**config.mk**
```make
export PLATFORM = ihp-sg13g2
export DESIGN_NAME = in_fifo
export DESIGN_NICKNAME = d
export VERILOG_FILES = /design/src/rtl/in_fifo_pkg.sv /design/src/rtl/in_fifo_mem.sv /design/src/rtl/in_fifo.sv
export SDC_FILE = /design/constraint.sdc
export NUM_CORES = 1
export LEC_CHECK = 0
export BUFFER_PORTS_ARGS = -buffer_cell sg13g2_buf_2
export CAP_MARGIN = 20
export CELL_PAD_IN_SITES_DETAIL_PLACEMENT = 0
export CELL_PAD_IN_SITES_GLOBAL_PLACEMENT = 1
export CORE_AREA = 20 20 128 237
export DETAILED_ROUTE_END_ITERATION = 10
export DIE_AREA = 0 0 148 257
export GPL_ROUTABILITY_DRIVEN = 0
export PLACE_DENSITY = 0.78
export SYNTH_ARGS = -nofsm -noshare
export SYNTH_HDL_FRONTEND = slang
export SYNTH_HIERARCHICAL = 1
export SYNTH_SLANG_ARGS = --single-unit
export TNS_END_PERCENT = 50
```
**constraint.sdc**
```tcl
create_clock -name clk_i -period 2.1 [get_ports clk_i]
set_clock_uncertainty 0.2 [all_clocks]
set_input_delay 0.105 -clock clk_i [delete_from_list [all_inputs] [get_ports clk_i]]
set_output_delay 0.105 -clock clk_i [all_outputs]
set_load 0.01 [all_outputs]
```
**src/rtl/in_fifo_pkg.sv**
```systemverilog
// Shared constants and helpers for the USB CDC IN-path byte FIFO.
package in_fifo_pkg;

  localparam int BYTE_W = 8;

  function automatic int ceil_log2(input int n);
    int r;
    r = 0;
    while ((1 << r) < n) r = r + 1;
    return r;
  endfunction

endpackage

```
**src/rtl/in_fifo_mem.sv**
```systemverilog
// Storage array for in_fifo: one synchronous write port, one asynchronous read port.
module in_fifo_mem
  import in_fifo_pkg::*;
#(
  parameter int DEPTH      = 16,
  parameter int DATA_WIDTH = BYTE_W,
  parameter int ADDR_WIDTH = 4
) (
  input  logic                  clk_i,
  input  logic                  we_i,
  input  logic [ADDR_WIDTH-1:0] waddr_i,
  input  logic [DATA_WIDTH-1:0] wdata_i,
  input  logic [ADDR_WIDTH-1:0] raddr_i,
  output logic [DATA_WIDTH-1:0] rdata_o
);

  // Contents are intentionally not reset; the pointers alone define what is valid.
  logic [DATA_WIDTH-1:0] mem_q [DEPTH];

  always_ff @(posedge clk_i) begin
    if (we_i) mem_q[waddr_i] <= wdata_i;
  end

  assign rdata_o = mem_q[raddr_i];

endmodule

```
**src/rtl/in_fifo.sv**
```systemverilog
// First-word-fall-through byte FIFO between the application IN stream and USB CDC.
// Define IN_FIFO_LEVEL_EN to add the registered occupancy output level_o.
module in_fifo
  import in_fifo_pkg::*;
#(
  parameter int DEPTH      = 16,
  parameter int DATA_WIDTH = BYTE_W,
  parameter int ADDR_WIDTH = ceil_log2(DEPTH)
) (
  input  logic                  clk_i,
  input  logic                  rstn_i,
  input  logic [DATA_WIDTH-1:0] in_data_i,
  input  logic                  in_valid_i,
  output logic                  in_ready_o,
  output logic [DATA_WIDTH-1:0] out_data_o,
  output logic                  out_valid_o,
  input  logic                  out_ready_i
`ifdef IN_FIFO_LEVEL_EN
  ,
  output logic [ADDR_WIDTH:0]   level_o
`endif
);

  localparam logic [ADDR_WIDTH:0] PTR_ONE = {{ADDR_WIDTH{1'b0}}, 1'b1};

  logic [ADDR_WIDTH:0]   wr_ptr_q, wr_ptr_d;
  logic [ADDR_WIDTH:0]   rd_ptr_q, rd_ptr_d;
  logic                  empty, full, push, pop;
  logic [DATA_WIDTH-1:0] rdata;

  // Extra MSB on each pointer separates full from empty when the indices match.
  assign empty = (wr_ptr_q == rd_ptr_q);
  assign full  = (wr_ptr_q[ADDR_WIDTH-1:0] == rd_ptr_q[ADDR_WIDTH-1:0]) &&
                 (wr_ptr_q[ADDR_WIDTH] != rd_ptr_q[ADDR_WIDTH]);

  assign in_ready_o  = ~full;
  assign out_valid_o = ~empty;
  assign push        = in_valid_i & ~full;
  assign pop         = out_ready_i & ~empty;

  always_comb begin
    wr_ptr_d = wr_ptr_q;
    rd_ptr_d = rd_ptr_q;
    if (push) wr_ptr_d = wr_ptr_q + PTR_ONE;
    if (pop)  rd_ptr_d = rd_ptr_q + PTR_ONE;
  end

  always_ff @(posedge clk_i or negedge rstn_i) begin
    if (!rstn_i) begin
      wr_ptr_q <= '0;
      rd_ptr_q <= '0;
    end else begin
      wr_ptr_q <= wr_ptr_d;
      rd_ptr_q <= rd_ptr_d;
    end
  end

  in_fifo_mem #(
    .DEPTH      (DEPTH),
    .DATA_WIDTH (DATA_WIDTH),
    .ADDR_WIDTH (ADDR_WIDTH)
  ) u_mem (
    .clk_i   (clk_i),
    .we_i    (push),
    .waddr_i (wr_ptr_q[ADDR_WIDTH-1:0]),
    .wdata_i (in_data_i),
    .raddr_i (rd_ptr_q[ADDR_WIDTH-1:0]),
    .rdata_o (rdata)
  );

  // Gated so the head reads as zero whenever nothing is stored, including after reset.
  assign out_data_o = empty ? '0 : rdata;

`ifdef IN_FIFO_LEVEL_EN
  logic [ADDR_WIDTH:0] level_q, level_d;

  always_comb begin
    level_d = level_q;
    if (push && !pop)      level_d = level_q + PTR_ONE;
    else if (pop && !push) level_d = level_q - PTR_ONE;
  end

  always_ff @(posedge clk_i or negedge rstn_i) begin
    if (!rstn_i) level_q <= '0;
    else         level_q <= level_d;
  end

  assign level_o = level_q;
`endif

endmodule

```
==> impl.org, run 1 <==
** Run status
- The run finished, with violations left.
- Violations in the final reports :: max-fanout violations

** Die
- Number of I/O pins :: 22
- X dimension of the die :: 148 um
- The flow inserted 0 tap cells.
- The floorplan has 56 rows.
- DIE AREA :: 38000 um2
- The die is 257 um tall.
- Total core area :: 22800 um2
- Starting Density :: 52.6%

** Yosys
- The netlist uses 29 different library cells.
- The mapped netlist covers 12000 um2.
- After synthesis, the most frequently instantiated cells are sg13g2_dfrbpq_1 (138), sg13g2_mux2_1 (120), sg13g2_mux4_1 (32), sg13g2_buf_1 (19), sg13g2_a22oi_1 (16).
- The synthesized design contains around 140 register bits.
- In this run the mean area of a mapped cell was 26.9 um2.
- Portion of synthesized cell area occupied by the leading cell type :: 56.4%
- The largest total area in the synthesized netlist belongs to sg13g2_dfrbpq_1.
- Synthesis handed over a netlist of 446 instances.
- Most instantiated flip-flop cell in the synthesis netlist :: sg13g2_dfrbpq_1
- By area the synthesized netlist is led by sg13g2_dfrbpq_1 (56%), sg13g2_mux2_1 (18%), sg13g2_mux4_1 (10%).
- Synth Warn # :: 4
- Share of synthesized area occupied by flip-flops and latches :: 56.4%
- Library cell with the highest instance count after synthesis :: sg13g2_dfrbpq_1

** STA
- Final period util :: 94.4%
- Setup violations remaining at the end of the flow were counted as 0.
- For the pin with the worst max-slew slack, the measured transition is 417 ps.
- In the final timing run, aggregate negative setup slack is 0 ps.
- In the post-route analysis, the smallest setup slack over all paths is ~120 ps.
- Maximum operating frequency :: 505 MHz
- The number of max-fanout violations in the final report was 1.
- Unrepaired setup endpoints after global routing :: no
- Final Max Tran Viols :: 0
- In this run the tightest slew margin relative to its limit is 83.4%.
- The number of failing hold endpoints at the final stage was 0.
- Worst hold margin :: 101 ps
- Final period demand of the worst path :: slightly below 2000 ps

** Worst setup path
- Along the worst path, the maximum fanout reaches 8.
- Startpoint type of the worst setup path :: flop
- Count of cells along the worst register-to-register path :: 7
- STA classifies the critical path endpoint as a primary output.
- Crit path required time :: roughly 1800 ps
- Arr. time, crit path :: approximately 1700 ps
- The critical path is of the flop to primary output type.

** CTS
- TritonCTS buffer count :: 49
- Worst-skew pair later-pin latency :: around 370 ps
- CTS H-tree depth :: 5
- CTS tree :: done
- Library cell used as clock root buffer :: sg13g2_buf_8
- Maximum clock path buffer count :: 3
- Clock transition at the registers of the reported paths :: ~30 ps
- The clock net in this run drives a total of 138 sinks.

** Pwr
- Combinational cells account for 25.4% of the total power.
- Share of power burned in the clock network :: 26.7%
- Peak supply drop :: 0.00879 V
- The internal portion of the total power is 9410 uW.
- Sw frac :: between 20% and 30%
- Dividing total power by cell area gives a power density of about 830 nW/um2.
- In this run the power spent charging and discharging nets is approximately 2700 uW.
- Seq pwr share :: between 40% and 50%
- Leakage power summed over all cells :: 0.622 uW

** Placed design
- The count of buffers added on input and output ports is 21.
- Post-detail-place hpwl :: between 10000 and 15000 um
- Setup slack at placement :: 234 ps

** Global route
- Initial antenna violation count :: 0
- After global routing, the most crowded layer is Metal2.
- Global routing consumed, on the Metal4 layer, 0.536% of the routing resources.
- Wire length of the first global-routing pass :: 31400 um
- Global routing used 7.61% of the available tracks.
- Global routing used 10.0% of the available Metal3 tracks.
- Via count of the first global-routing pass :: 4421
- Metal2 capacity usage during global routing :: 21.3%
- Summed over all layers, the global routing overflow is 0.
- Largest net degree at the start of global routing :: 17

** Cells and area
- Share of layout cells above drive strength 1 :: between 10% and 20%
- At the end of the flow, the number of nets in the layout was 674.
- From synthesis to final layout, the design area changed by 22.2%.
- Fill cells in the final layout number between 1000 and 1500.
- Count of antenna diodes in the layout :: 0

** Routing
- Total vias in the final route :: 3979
- In the routed design, unresolved DRC markers number 0.
- First-pass DRT Iterations :: 4
- Routed length per instance :: 30.2 um
- Total length of routed wires :: 20200 um
- Dividing the detail-routed via count by the number of cells gives just under 6.
- Initial detailed-routing violation count :: 172
- Antenna Violating Nets Remaining :: 0

** Hold path
- The tightest min-delay check is of the input port to async pin type.

** Run
- The tool flagged a number of max-cap violations equal to 0.
power by group through the flow:
stage	sequential, uW	combinational, uW	clock [uW]
floorplan	5640	2520	0
global placement	5770	3020	0
detailed placement	5820	3060	0
CTS	5790	3090	3250
global route	5890	3320	3360
finish	5790	3070	3220
layout by cell type (no fill, tap or decap), types with 4 or more instances in the layout:
cell	Yosys	routed
sg13g2_a21oi_1	9	9
sg13g2_a22oi_1	16	16
sg13g2_and2_1	10	10
sg13g2_buf_1	19	32
sg13g2_buf_16	0	16
sg13g2_buf_2	7	41
sg13g2_buf_8	13	33
sg13g2_dfrbpq_1	138	137
sg13g2_dlygate4sd3_1	0	11
sg13g2_inv_1	2	12
sg13g2_mux2_1	120	120
sg13g2_mux2_2	8	8
sg13g2_mux4_1	32	32
sg13g2_nand2_1	12	12
sg13g2_nand3_1	4	4
sg13g2_nor2_1	10	10
sg13g2_tiehi	1	128
sg13g2_xor2_1	15	15
per-stage QoR:
stage	cells	cell area, um2	power (uW)	utilization [%]
final	670	14600	12100	64.3
after global placement	600	12900	8790	56.6
after detailed placement	600	12900	8880	56.6
after CTS	670	14600	12100	64.3
after global routing	670	14600	12600	64.3
after floorplan	573	12900	8170	-
flip-flops by register name, summed over array words and instances, names as in the netlist:
name,count
u_mem/mem_q,128
rd_ptr_q,5
wr_ptr_q,5
critical path: stages (launching register included):
cell and delay (ps):
sg13g2_dfrbpq_1 240, sg13g2_buf_2 210, sg13g2_buf_2 240, sg13g2_mux4_1 300, sg13g2_a22oi_1 90, sg13g2_nand2_1 70
sg13g2_and2_1 70, sg13g2_buf_2 80
cell families after synthesis:
kind of cell,share of synthesized area [%]
mux,29.7
xor+xnor,1.94
other cells,0.0606
simple gates,4.33
compound gates,2.25
flops,56.4
buf+inv,5.30
worst paths after layout:
path | slack (ps) | startpoint | end
hold / removal | 100 | rstn_i | wr_ptr_q[4]
setup / recovery | 120 | rd_ptr_q[2] | out_data_o[0]
min in group clk_i | 110 | in_data_i[4] | u_mem/mem_q[8][4]
setup reg to reg | 250 | rd_ptr_q[3] | u_mem/mem_q[0][4]
hold reg to reg | 110 | wr_ptr_q[4] | wr_ptr_q[4]
max in group asynchronous | 1290 | rstn_i | wr_ptr_q[3]
layout make-up:
class / instances / area, um2 / share of cell area [%]
Clock buffer: 49 / 1500 / 10.3
Clock inverter: 10 / 54.4 / 0.372
Inverter: 2 / 10.9 / 0.0744
Multi-Input combinational cell: 258 / 4580 / 31.3
Sequential cell: 138 / 6760 / 46.2
Tie cell: 128 / 929 / 6.35
Timing Repair Buffer: 85 / 798 / 5.45
per-layer routing:
metal   wire [um]  vias up
Metal4        807        0
Metal3       7580       73
Metal5          0        -
Metal1          -     2079
Metal2      11800     1827
timing repair:
item	in CTS	in global routing
hold endpoints to repair	99	0
setup buffers	0	0
endpoints found under the setup margin	8	3
hold buffers	11	0
resized for setup	4	3
Power figures use the tool's default switching activity.
==> run 2, diff against run 1 <==
Settings changed: ABC_AREA set to 1, CORE_AREA 20 20 128 237 to 20 20 136 254, DIE_AREA 0 0 148 257 to 0 0 156 274, PLACE_DENSITY 0.78 to 0.79, REMOVE_ABC_BUFFERS set to 1.
==> run 2 against run 1 <==
Highest routed layer is now Metal5; the run still ends with max-fanout violations unresolved; first-iteration DRC count rose by 130%; worst setup slack improved by 16 ps; critical endpoint unchanged; largest cell class unchanged; non-clock buffer count rose by 35; via count rose by 55%; routed wire length rose by 29%; maximum frequency rose by 0.82%; flip-flop and latch count did not move.
==> impl.org, run 2 <==
** Routing
- The number of DRC violations after detailed-routing iteration 0 is 402 (+130%).
- DRC violation count after routing :: 0 (unchanged)
- The average routed wire per standard cell was 23.3 um (-23%).
- Vias/cell :: 5.48 (-7.7%)
- The total via count after detailed routing was 6158 (+55%).
- The count of TritonRoute iterations in the first routing pass came to 5 (+1).
- The number of antenna-violating nets in the routed design was 0 (unchanged).
- The sum of routed wire length over all layers is 26200 um (+29%).

** Worst setup path
- The critical path in this run is classified as flop to primary output.
- The slowest stage of the critical path is the sg13g2_dfrbpq_1 cell.
- The worst setup path is captured at a primary output.
- Crit path required time :: 1790 ps (about the same)
- The maximum cell stage delay along the critical path came to 210 ps (-90 ps).
- Worst Path Buf+Inv :: 4 (+1)
- The data arrival time at the worst-slack endpoint is 1660 ps (-20 ps).
- Peak fanout along the critical path :: 7 (-1)
- Startpoint type of the worst setup path :: flop
- Logic depth of the worst path, buffers included :: 10 (+3)
- Cell chain of the critical path :: buf_2 -> buf_2 -> buf_1 -> nand2b_1 -> nand3_1 -> nand3_1 -> nand3_1 -> nand2_1 -> nor2b_1 -> buf_2
- Kind of cell adding the most delay to the critical path :: simple AND/OR/NAND/NOR gates
- Count of cells along the worst register-to-register path :: 11 (+4)

** Pwr
- Leakage power summed over all cells :: 0.755 uW (+21%)
- Total Power Consumption :: 12100 uW (+0.50%)
- Sw frac :: 27.6% (+5.5 points)
- Logic pwr share :: 27.3% (+1.9 points)
- The sequential share of power was 45.9% (-2.0 points).
- The worst voltage drop across the vdd grid is 0.0218 V (+150%).
- Share of power burned in the clock network :: 26.7% (about the same)
- The net load switching power came to 3350 uW (+25%).
- Internal portion of total power :: 8790 uW (-6.6%)
- Total power density per cell area :: 766 nW/um2 (-7.2%)

** Die
- Inserted tap cell count :: 0 (unchanged)
- Starting Density :: 48.5% (-4.1 points)
- The die outline height came to 274 um (+6.6%).
- DIE AREA :: 42700 um2 (+12%)
- X dimension of the die :: 156 um (+5.4%)
- Cell row count :: 61 (+8.9%)
- The top-level I/O count came to 22 (unchanged).
- The area of the placeable core came to 26700 um2 (+17%).

** Cells and area
- The area of combinational cells with multiple inputs is 5130 um2 (+12%).
- Count of antenna diodes in the layout :: 0 (unchanged)
- Most frequent cells in the layout :: sg13g2_nand2_1 (233), sg13g2_dfrbpq_1 (138), sg13g2_tiehi (128)
- Synth-to-Final Area Change :: 22.5%
- Largest registers ranked by flip-flop count :: u_mem/mem_q (128), rd_ptr_q (5), wr_ptr_q (5)
- Filler Cell Count :: 1521 (+46%)
- The storage element area was 6760 um2 (about the same).
- Share of layout cells above drive strength 1 :: 10.7% (-5.1 points)
- The flip-flop count of the largest register after layout is 128 (unchanged).
- The library cell used most frequently in the layout, excluding fill and tap cells, is sg13g2_nand2_1.
- The net count reported at finish came to 1128 (+67%).
- Total non-filler cell area in the finished layout :: 15800 um2 (+8.3%)
- The register with the most flip-flops in the final layout is u_mem/mem_q.
- Count of non-filler cells in the finished layout :: 1124 (+68%)

** STA
- Final period util :: 93.6% (-0.77 points)
- Final Max Tran Viols :: 0 (unchanged)
- The number of max-fanout violations in the final report was 1 (unchanged).
- The top achievable clock speed is 509 MHz (+0.82%).
- Setup repair after global routing could not meet its margin everywhere.
- The measured slew at the worst slew-check pin came to 275 ps (-142 ps).
- Number of hold-slack violations in the final timing report :: 0 (unchanged)
- Remaining max-slew budget at the tightest pin :: 89.0% (+5.7 points)
- Final period demand of the worst path :: 1970 ps (-16.1 ps)
- Final setup violating endpoints :: 0 (unchanged)

** Placed design
- The cell total after placement is 1054 (+76%).
- Post-placement cell area :: 14100 um2 (+9.3%)
- Count of buffers inserted at the top-level ports :: 21 (unchanged)
- Post-detail-place hpwl :: 19800 um (+34%)

** CTS
- Total setup buffers inserted after CTS :: 0 (unchanged)
- TritonCTS buffer count :: 49 (unchanged)
- The clock insertion delay at the later pin of the skew report came to 370 ps (about the same).
- CTS H-tree depth :: 5 (unchanged)
- The tree is rooted in a sg13g2_buf_8.
- Clock transition at the registers of the reported paths :: 30 ps (about the same)
- Maximum clock path buffer count :: 3 (unchanged)
- CTS tree :: done
- The total clock sinks came to 138 (unchanged).

** Yosys
- The number of synthesized register bits is 138 (unchanged).
- Count of distinct cell types in the synthesized netlist :: 25 (-14%)
- Summed over all instances, the cell type with the most area after synthesis is sg13g2_dfrbpq_1.
- Synthesized cell area :: 12900 um2 (+8.0%)
- Synth Warn # :: 4 (unchanged)
- Number of instances in the synthesized netlist :: 870 (+95%)
- After synthesis, the cell types taking the most area are sg13g2_dfrbpq_1 (52%), sg13g2_nand2_1 (13%), sg13g2_o21ai_1 (8.6%).
- Most instantiated flip-flop cell in the synthesis netlist :: sg13g2_dfrbpq_1
- Leading post-synthesis cells by instance count :: sg13g2_nand2_1 (235), sg13g2_dfrbpq_1 (138), sg13g2_o21ai_1 (123), sg13g2_nand3_1 (96), sg13g2_inv_1 (71)
- The post-synthesis sequential area ratio was 52.2% (-4.2 points).
- The mean instance size in the synthesized netlist was 14.9 um2 (-45%).
- sg13g2_nand2_1 is the most common cell in the netlist.
- The share of the synthesized area in the top cell type came to 52.2% (-4.2 points).

** Global route
- The via count of the first global-routing pass is 6017 (+36%).
- Initial antenna violation count :: 0 (unchanged)
- The total track usage is 8.51% (+0.90 points).
- Largest net degree at the start of global routing :: 17 (unchanged)
- The global-route wire length before repair was 40300 um (+28%).
- The aggregate global routing overflow was 0 (unchanged).

** Hold path
- Hold Path Stages :: 2
- In this run the worst hold path is classified as flop to flop.

** Run
- Maximum capacitance violations :: 0 (unchanged)

** Run status
- Violations in the final reports :: max-fanout violations
- Status :: finished with violations
[run 2: changes by cell type in the layout (fill, tap and decap cells not counted), sizes merged, moves of 32 or more]
cell    delta
mux2     -128
inv       +74
nand2b    +48
nand2    +240
o21ai    +123
buf       +35
mux4      -32
nand3     +92
[run 2: final cells by class]
type	count	area share [%]
clock buffers	49	9.49
clock inverters	10	0.343
inverters	76	2.71
multi-input cells	603	32.4
flip-flops and latches	138	42.7
tie cells	128	5.86
repair buffers	120	6.56
[run 2: cell families after synthesis]
kind of cell / count (synthesis) / synth area share (%)
AO/OA/AOI/OAI: 146 / 10.3
buffers and inverters: 128 / 8.10
XOR/XNOR: 9 / 1.01
other: 1 / 0.0561
AND/OR/NAND/NOR: 448 / 28.3
flip-flops: 138 / 52.2
[run 2: worst min-delay path, cell delays in order (launching register included)]
cell and delay [ps]:
sg13g2_dfrbpq_1 170, sg13g2_nand2_1 40, sg13g2_o21ai_1 40
[run 2: through the flow]
stage	hold slack (ps)	utilization, %	setup WS [ps]	setup TNS (ps)
after floorplan	-2.33	-	-246	-7910
after global placement	75.3	52.8	313	0
after detailed placement	78.4	52.8	263	0
after CTS	62.2	59.3	-3.16	-3.16
after global routing	66.1	59.4	-2.74	-2.74
final	84.9	59.4	134	0
[run 2: power groups by stage]
stage / registers, uW / clock network [uW] / logic (uW)
2_1_floorplan: 5630 / 0 / 2070
3_3_place_gp: 5580 / 0 / 3260
3_5_place_dp: 5610 / 0 / 3270
4_1_cts: 5580 / 3270 / 3320
5_1_grt: 5670 / 3410 / 3770
6_report: 5580 / 3250 / 3320
[run 2: repair_timing]
| action | in CTS | in global routing |
|---|---|---|
| setup endpoints to repair | 5 | 8 |
| hold buffers | 11 | 0 |
| hold endpoints to repair | 88 | 0 |
| gates resized for setup | 3 | 9 |
[run 2: metal layers]
layer / global-route usage (%) / wire, um
Metal2: 23.8 / 15100
Metal3: 11.6 / 9940
Metal4: 0 / 1070
Metal5: 0 / 32
[run 2: worst paths after layout]
path                                         start                  to  slack (ps)
worst max-delay path                   rd_ptr_q[0]       out_data_o[0]         130
worst min-delay path            u_mem/mem_q[15][5]  u_mem/mem_q[15][5]          80
worst max register to register         wr_ptr_q[1]   u_mem/mem_q[7][3]         280
worst min register to register  u_mem/mem_q[15][5]  u_mem/mem_q[15][5]          80
max in group asynchronous                   rstn_i         rd_ptr_q[2]        1320
min in group asynchronous                   rstn_i         rd_ptr_q[4]         100
==> run 3, diff against run 2 <==
Settings changed: ABC_AREA 1 to 0, CORE_AREA 20 20 136 254 to 20 20 128 237, DIE_AREA 0 0 156 274 to 0 0 148 257, HOLD_SLACK_MARGIN set to 0.08, PLACE_DENSITY 0.79 to 0.78.
==> run 3 against run 2 <==
The run still ends with max-fanout violations unresolved; power is 0.33% higher; final cell count down 40%; cell area is 7.1% lower; combinational power down 4%; via count down 35%; non-clock buffer count decreased by 29; count of clock-buffer cells in the layout stayed put; worst setup slack better by 9.2 ps; maximum frequency up 0.47%; critical endpoint is now out_data_o[1]; largest cell class unchanged.
==> impl.org, run 3 (synthesis results as in run 1) <==
** Routing
- Routed signal wires occupy layers up through Metal4.
- The detail-routed via count per cell is 5.93 (+8.3%).
- DRC violation count after routing :: 0 (unchanged)
- The number of DRC violations after detailed-routing iteration 0 came to 145 (-64%).
- The count of TritonRoute iterations in the first routing pass was 4 (-1).
- Total vias in the final route :: 4012 (-35%)
- Routed length per instance :: 31.1 um (+33%)
- The sum of routed wire length over all layers came to 21000 um (-20%).
- Metal4 Wirelength :: 484 um (-55%)
- The routed length on Metal2 is 12100 um (-20%).
- The detailed-routed wire length on Metal3 was 8410 um (-15%).
- The number of antenna-violating nets in the routed design was 0 (unchanged).

** Die
- Total core area :: 22800 um2 (-15%)
- Chip Height :: 257 um (-6.2%)
- Starting Density :: 52.6% (+4.1 points)
- Number of I/O pins :: 22 (unchanged)
- The die outline area is 38000 um2 (-11%).
- Inserted tap cell count :: 0 (unchanged)
- Cell row count :: 56 (-8.2%)
- The width of the die came to 148 um (-5.1%).

** Pwr
- Peak supply drop :: 0.0129 V (-41%)
- The ratio of total power to cell area was 827 nW/um2 (+8.0%).
- The total leakage power is 0.617 uW (-18%).

** STA
- The measured slew at the worst slew-check pin came to 510 ps (+235 ps).
- The final clock period utilization by the worst path was 93.2% (-0.44 points).
- Remaining max-slew budget at the tightest pin :: 79.7% (-9.4 points)
- Final Max Tran Viols :: 0 (unchanged)
- Setup_tns :: 0 ps (unchanged)
- Final setup violating endpoints :: 0 (unchanged)
- Max-fanout violation count :: 1 (unchanged)
- The number of failing hold endpoints at the final stage was 0 (unchanged).
- Maximum operating frequency :: 511 MHz (+0.47%)
- Unrepaired setup endpoints after global routing :: no
- Final period demand of the worst path :: 1960 ps (-9.21 ps)
- The worst hold slack across all endpoints came to 102 ps (+16.9 ps).

** Cells and area
- The largest registers in the layout are u_mem/mem_q (128), rd_ptr_q (5), wr_ptr_q (5).
- The fraction of final layout cells sized beyond drive strength 1 was 16.0% (+5.3 points).
- Most common cell after layout, fill and taps aside :: sg13g2_dfrbpq_1
- Synth-to-Final Area Change :: 22.9%
- The net count reported at finish was 680 (-40%).
- The storage element area is 6760 um2 (unchanged).
- Ranked by flip-flop count, first place goes to u_mem/mem_q.
- The flip-flop count of the largest register after layout came to 128 (unchanged).
- The summed area of non-filler cells in the final layout was 14700 um2 (-7.1%).
- The antenna cell count is 0 (unchanged).
- The area of combinational cells with multiple inputs is 4580 um2 (-11%).
- The final non-filler cell total was 676 (-40%).
- Post-route core utilization :: 64.7% (+5.3 points)
- Most frequent cells in the layout :: sg13g2_dfrbpq_1 (138), sg13g2_tiehi (128), sg13g2_mux2_1 (120)
- Filler Cell Count :: 1040 (-32%)

** CTS
- The number of clock buffers inserted by TritonCTS came to 49 (unchanged).
- The maximum buffer depth of the clock tree came to 3 (unchanged).
- CTS placed an instance of sg13g2_buf_8 at the clock tree root.
- CTS tree :: done
- The maximum level of the CTS H-tree is 5 (unchanged).
- Clock transition at the registers of the reported paths :: 20 ps (about the same)
- Clock sink total :: 138 (unchanged)
- Worst-skew pair later-pin latency :: 360 ps (about the same)

** Worst setup path
- In this run the critical register-to-register path is launched from rd_ptr_q[3].
- By startpoint and endpoint, the worst setup path is classified as flop to primary output.
- The data arrival time at the worst-slack endpoint is 1650 ps (about the same).
- Startpoint type of the worst setup path :: flop
- Cell chain of the critical path :: buf_4 -> buf_2 -> mux4_1 -> a22oi_1 -> nand2_1 -> and2_1 -> buf_2
- The maximum cell stage delay along the critical path came to 260 ps (+50 ps).
- The critical path starts at rd_ptr_q[0].
- Standard cell with the maximum stage delay on the critical path :: sg13g2_dfrbpq_1
- The most numerous cell type found on the critical path is sg13g2_buf_2.
- The critical path required time is 1790 ps (about the same).
- The worst setup path is captured at a primary output.
- Peak fanout along the critical path :: 8 (+1)
- Setup slack on the worst flop-to-flop path :: 270 ps (about the same)

** Global route
- Combined global-route utilization of all metal layers :: 7.86% (-0.65 points)
- The aggregate global routing overflow was 0 (unchanged).
- Largest net degree at the start of global routing :: 17 (unchanged)
- Wire length of the first global-routing pass :: 32100 um (-20%)
- Via count of the first global-routing pass :: 4471 (-26%)
- The number of antenna violations at the first check in global routing came to 0 (unchanged).

** Run
- The number of maximum-capacitance constraint violations came to 0 (unchanged).

** Placed design
- Post-detail-place hpwl :: 15400 um (-22%)
- The cell total after placement came to 604 (-43%).
- The placement-stage cell area is 12900 um2 (-8.2%).
- Count of buffers inserted at the top-level ports :: 21 (unchanged)

** Hold path
- Hold Crit Start :: rd_ptr_q[4]
- The min-delay analysis places its worst path in the category flop to flop.

** Run status
- The flow ran to the end, but the final reports show violations.
- The final reports fail on max-fanout violations.
[run 3: cell types whose count changed in the layout (fill, tap and decap cells not counted), moves of 19 or more]
cell | before | now
sg13g2_mux4_1 | 0 | 32
sg13g2_buf_1 | 74 | 34
sg13g2_o21ai_1 | 123 | 0
sg13g2_nand2_1 | 233 | 12
sg13g2_inv_1 | 81 | 12
sg13g2_nand2b_1 | 51 | 3
sg13g2_nand3_1 | 96 | 4
sg13g2_mux2_1 | 0 | 120
sg13g2_nand2_2 | 20 | 1
[run 3: timing repair]
item | CTS | global route
resized for setup | 5 | 6
setup buffers | 0 | 0
endpoints found under the hold margin | 124 | 1
endpoints found under the setup margin | 6 | 7
hold buffers | 12 | 1
[run 3: per-layer routing]
layer,up-vias,global-route usage (%)
Metal5,-,0
Metal4,0,0.146
Metal3,56,11.2
Metal2,1869,21.3
Metal1,2087,-
[run 3: metrics by stage]
step                      setup WS [ps]  power (uW)
after floorplan                    -779        8050
after global placement              355        8870
after detailed placement            297        8950
after CTS                          53.6       12200
after global routing               14.9       12700
final                               143       12200
[run 3: layout make-up]
| class | count | share of cell area, % |
|---|---|---|
| Multi-Input combinational cell | 258 | 31.1 |
| Clock buffer | 49 | 10.2 |
| Tie cell | 128 | 6.31 |
| Clock inverter | 10 | 0.370 |
| Timing Repair Buffer | 91 | 6.04 |
| Sequential cell | 138 | 45.9 |
| Inverter | 2 | 0.0739 |
[run 3: final timing paths]
| check | to | cells after the start |
|---|---|---|
| max reg2reg | u_mem/mem_q[10][3] | 7 |
| min in group asynchronous | rd_ptr_q[3] | 2 |
| min | rd_ptr_q[4] | 1 |
| max in group asynchronous | wr_ptr_q[1] | 3 |
| min reg2reg | rd_ptr_q[4] | 1 |
| max | out_data_o[1] | 7 |
[run 3: worst max-delay path, delay by kind of cell (launching register included)]
kind | cells | cell delay, ps
buffers and inverters | 3 | 430
AOI/OAI and AO/OA | 1 | 140
muxes | 1 | 260
DFF | 1 | 260
and+or+nand+nor | 2 | 200
[run 3: report_power, final]
group          internal, uW  total (uW)  switching, uW
combinational          1870        3200           1320
clock                  2270        3220            949
sequential             5300        5760            462
total                  9440       12200           2730
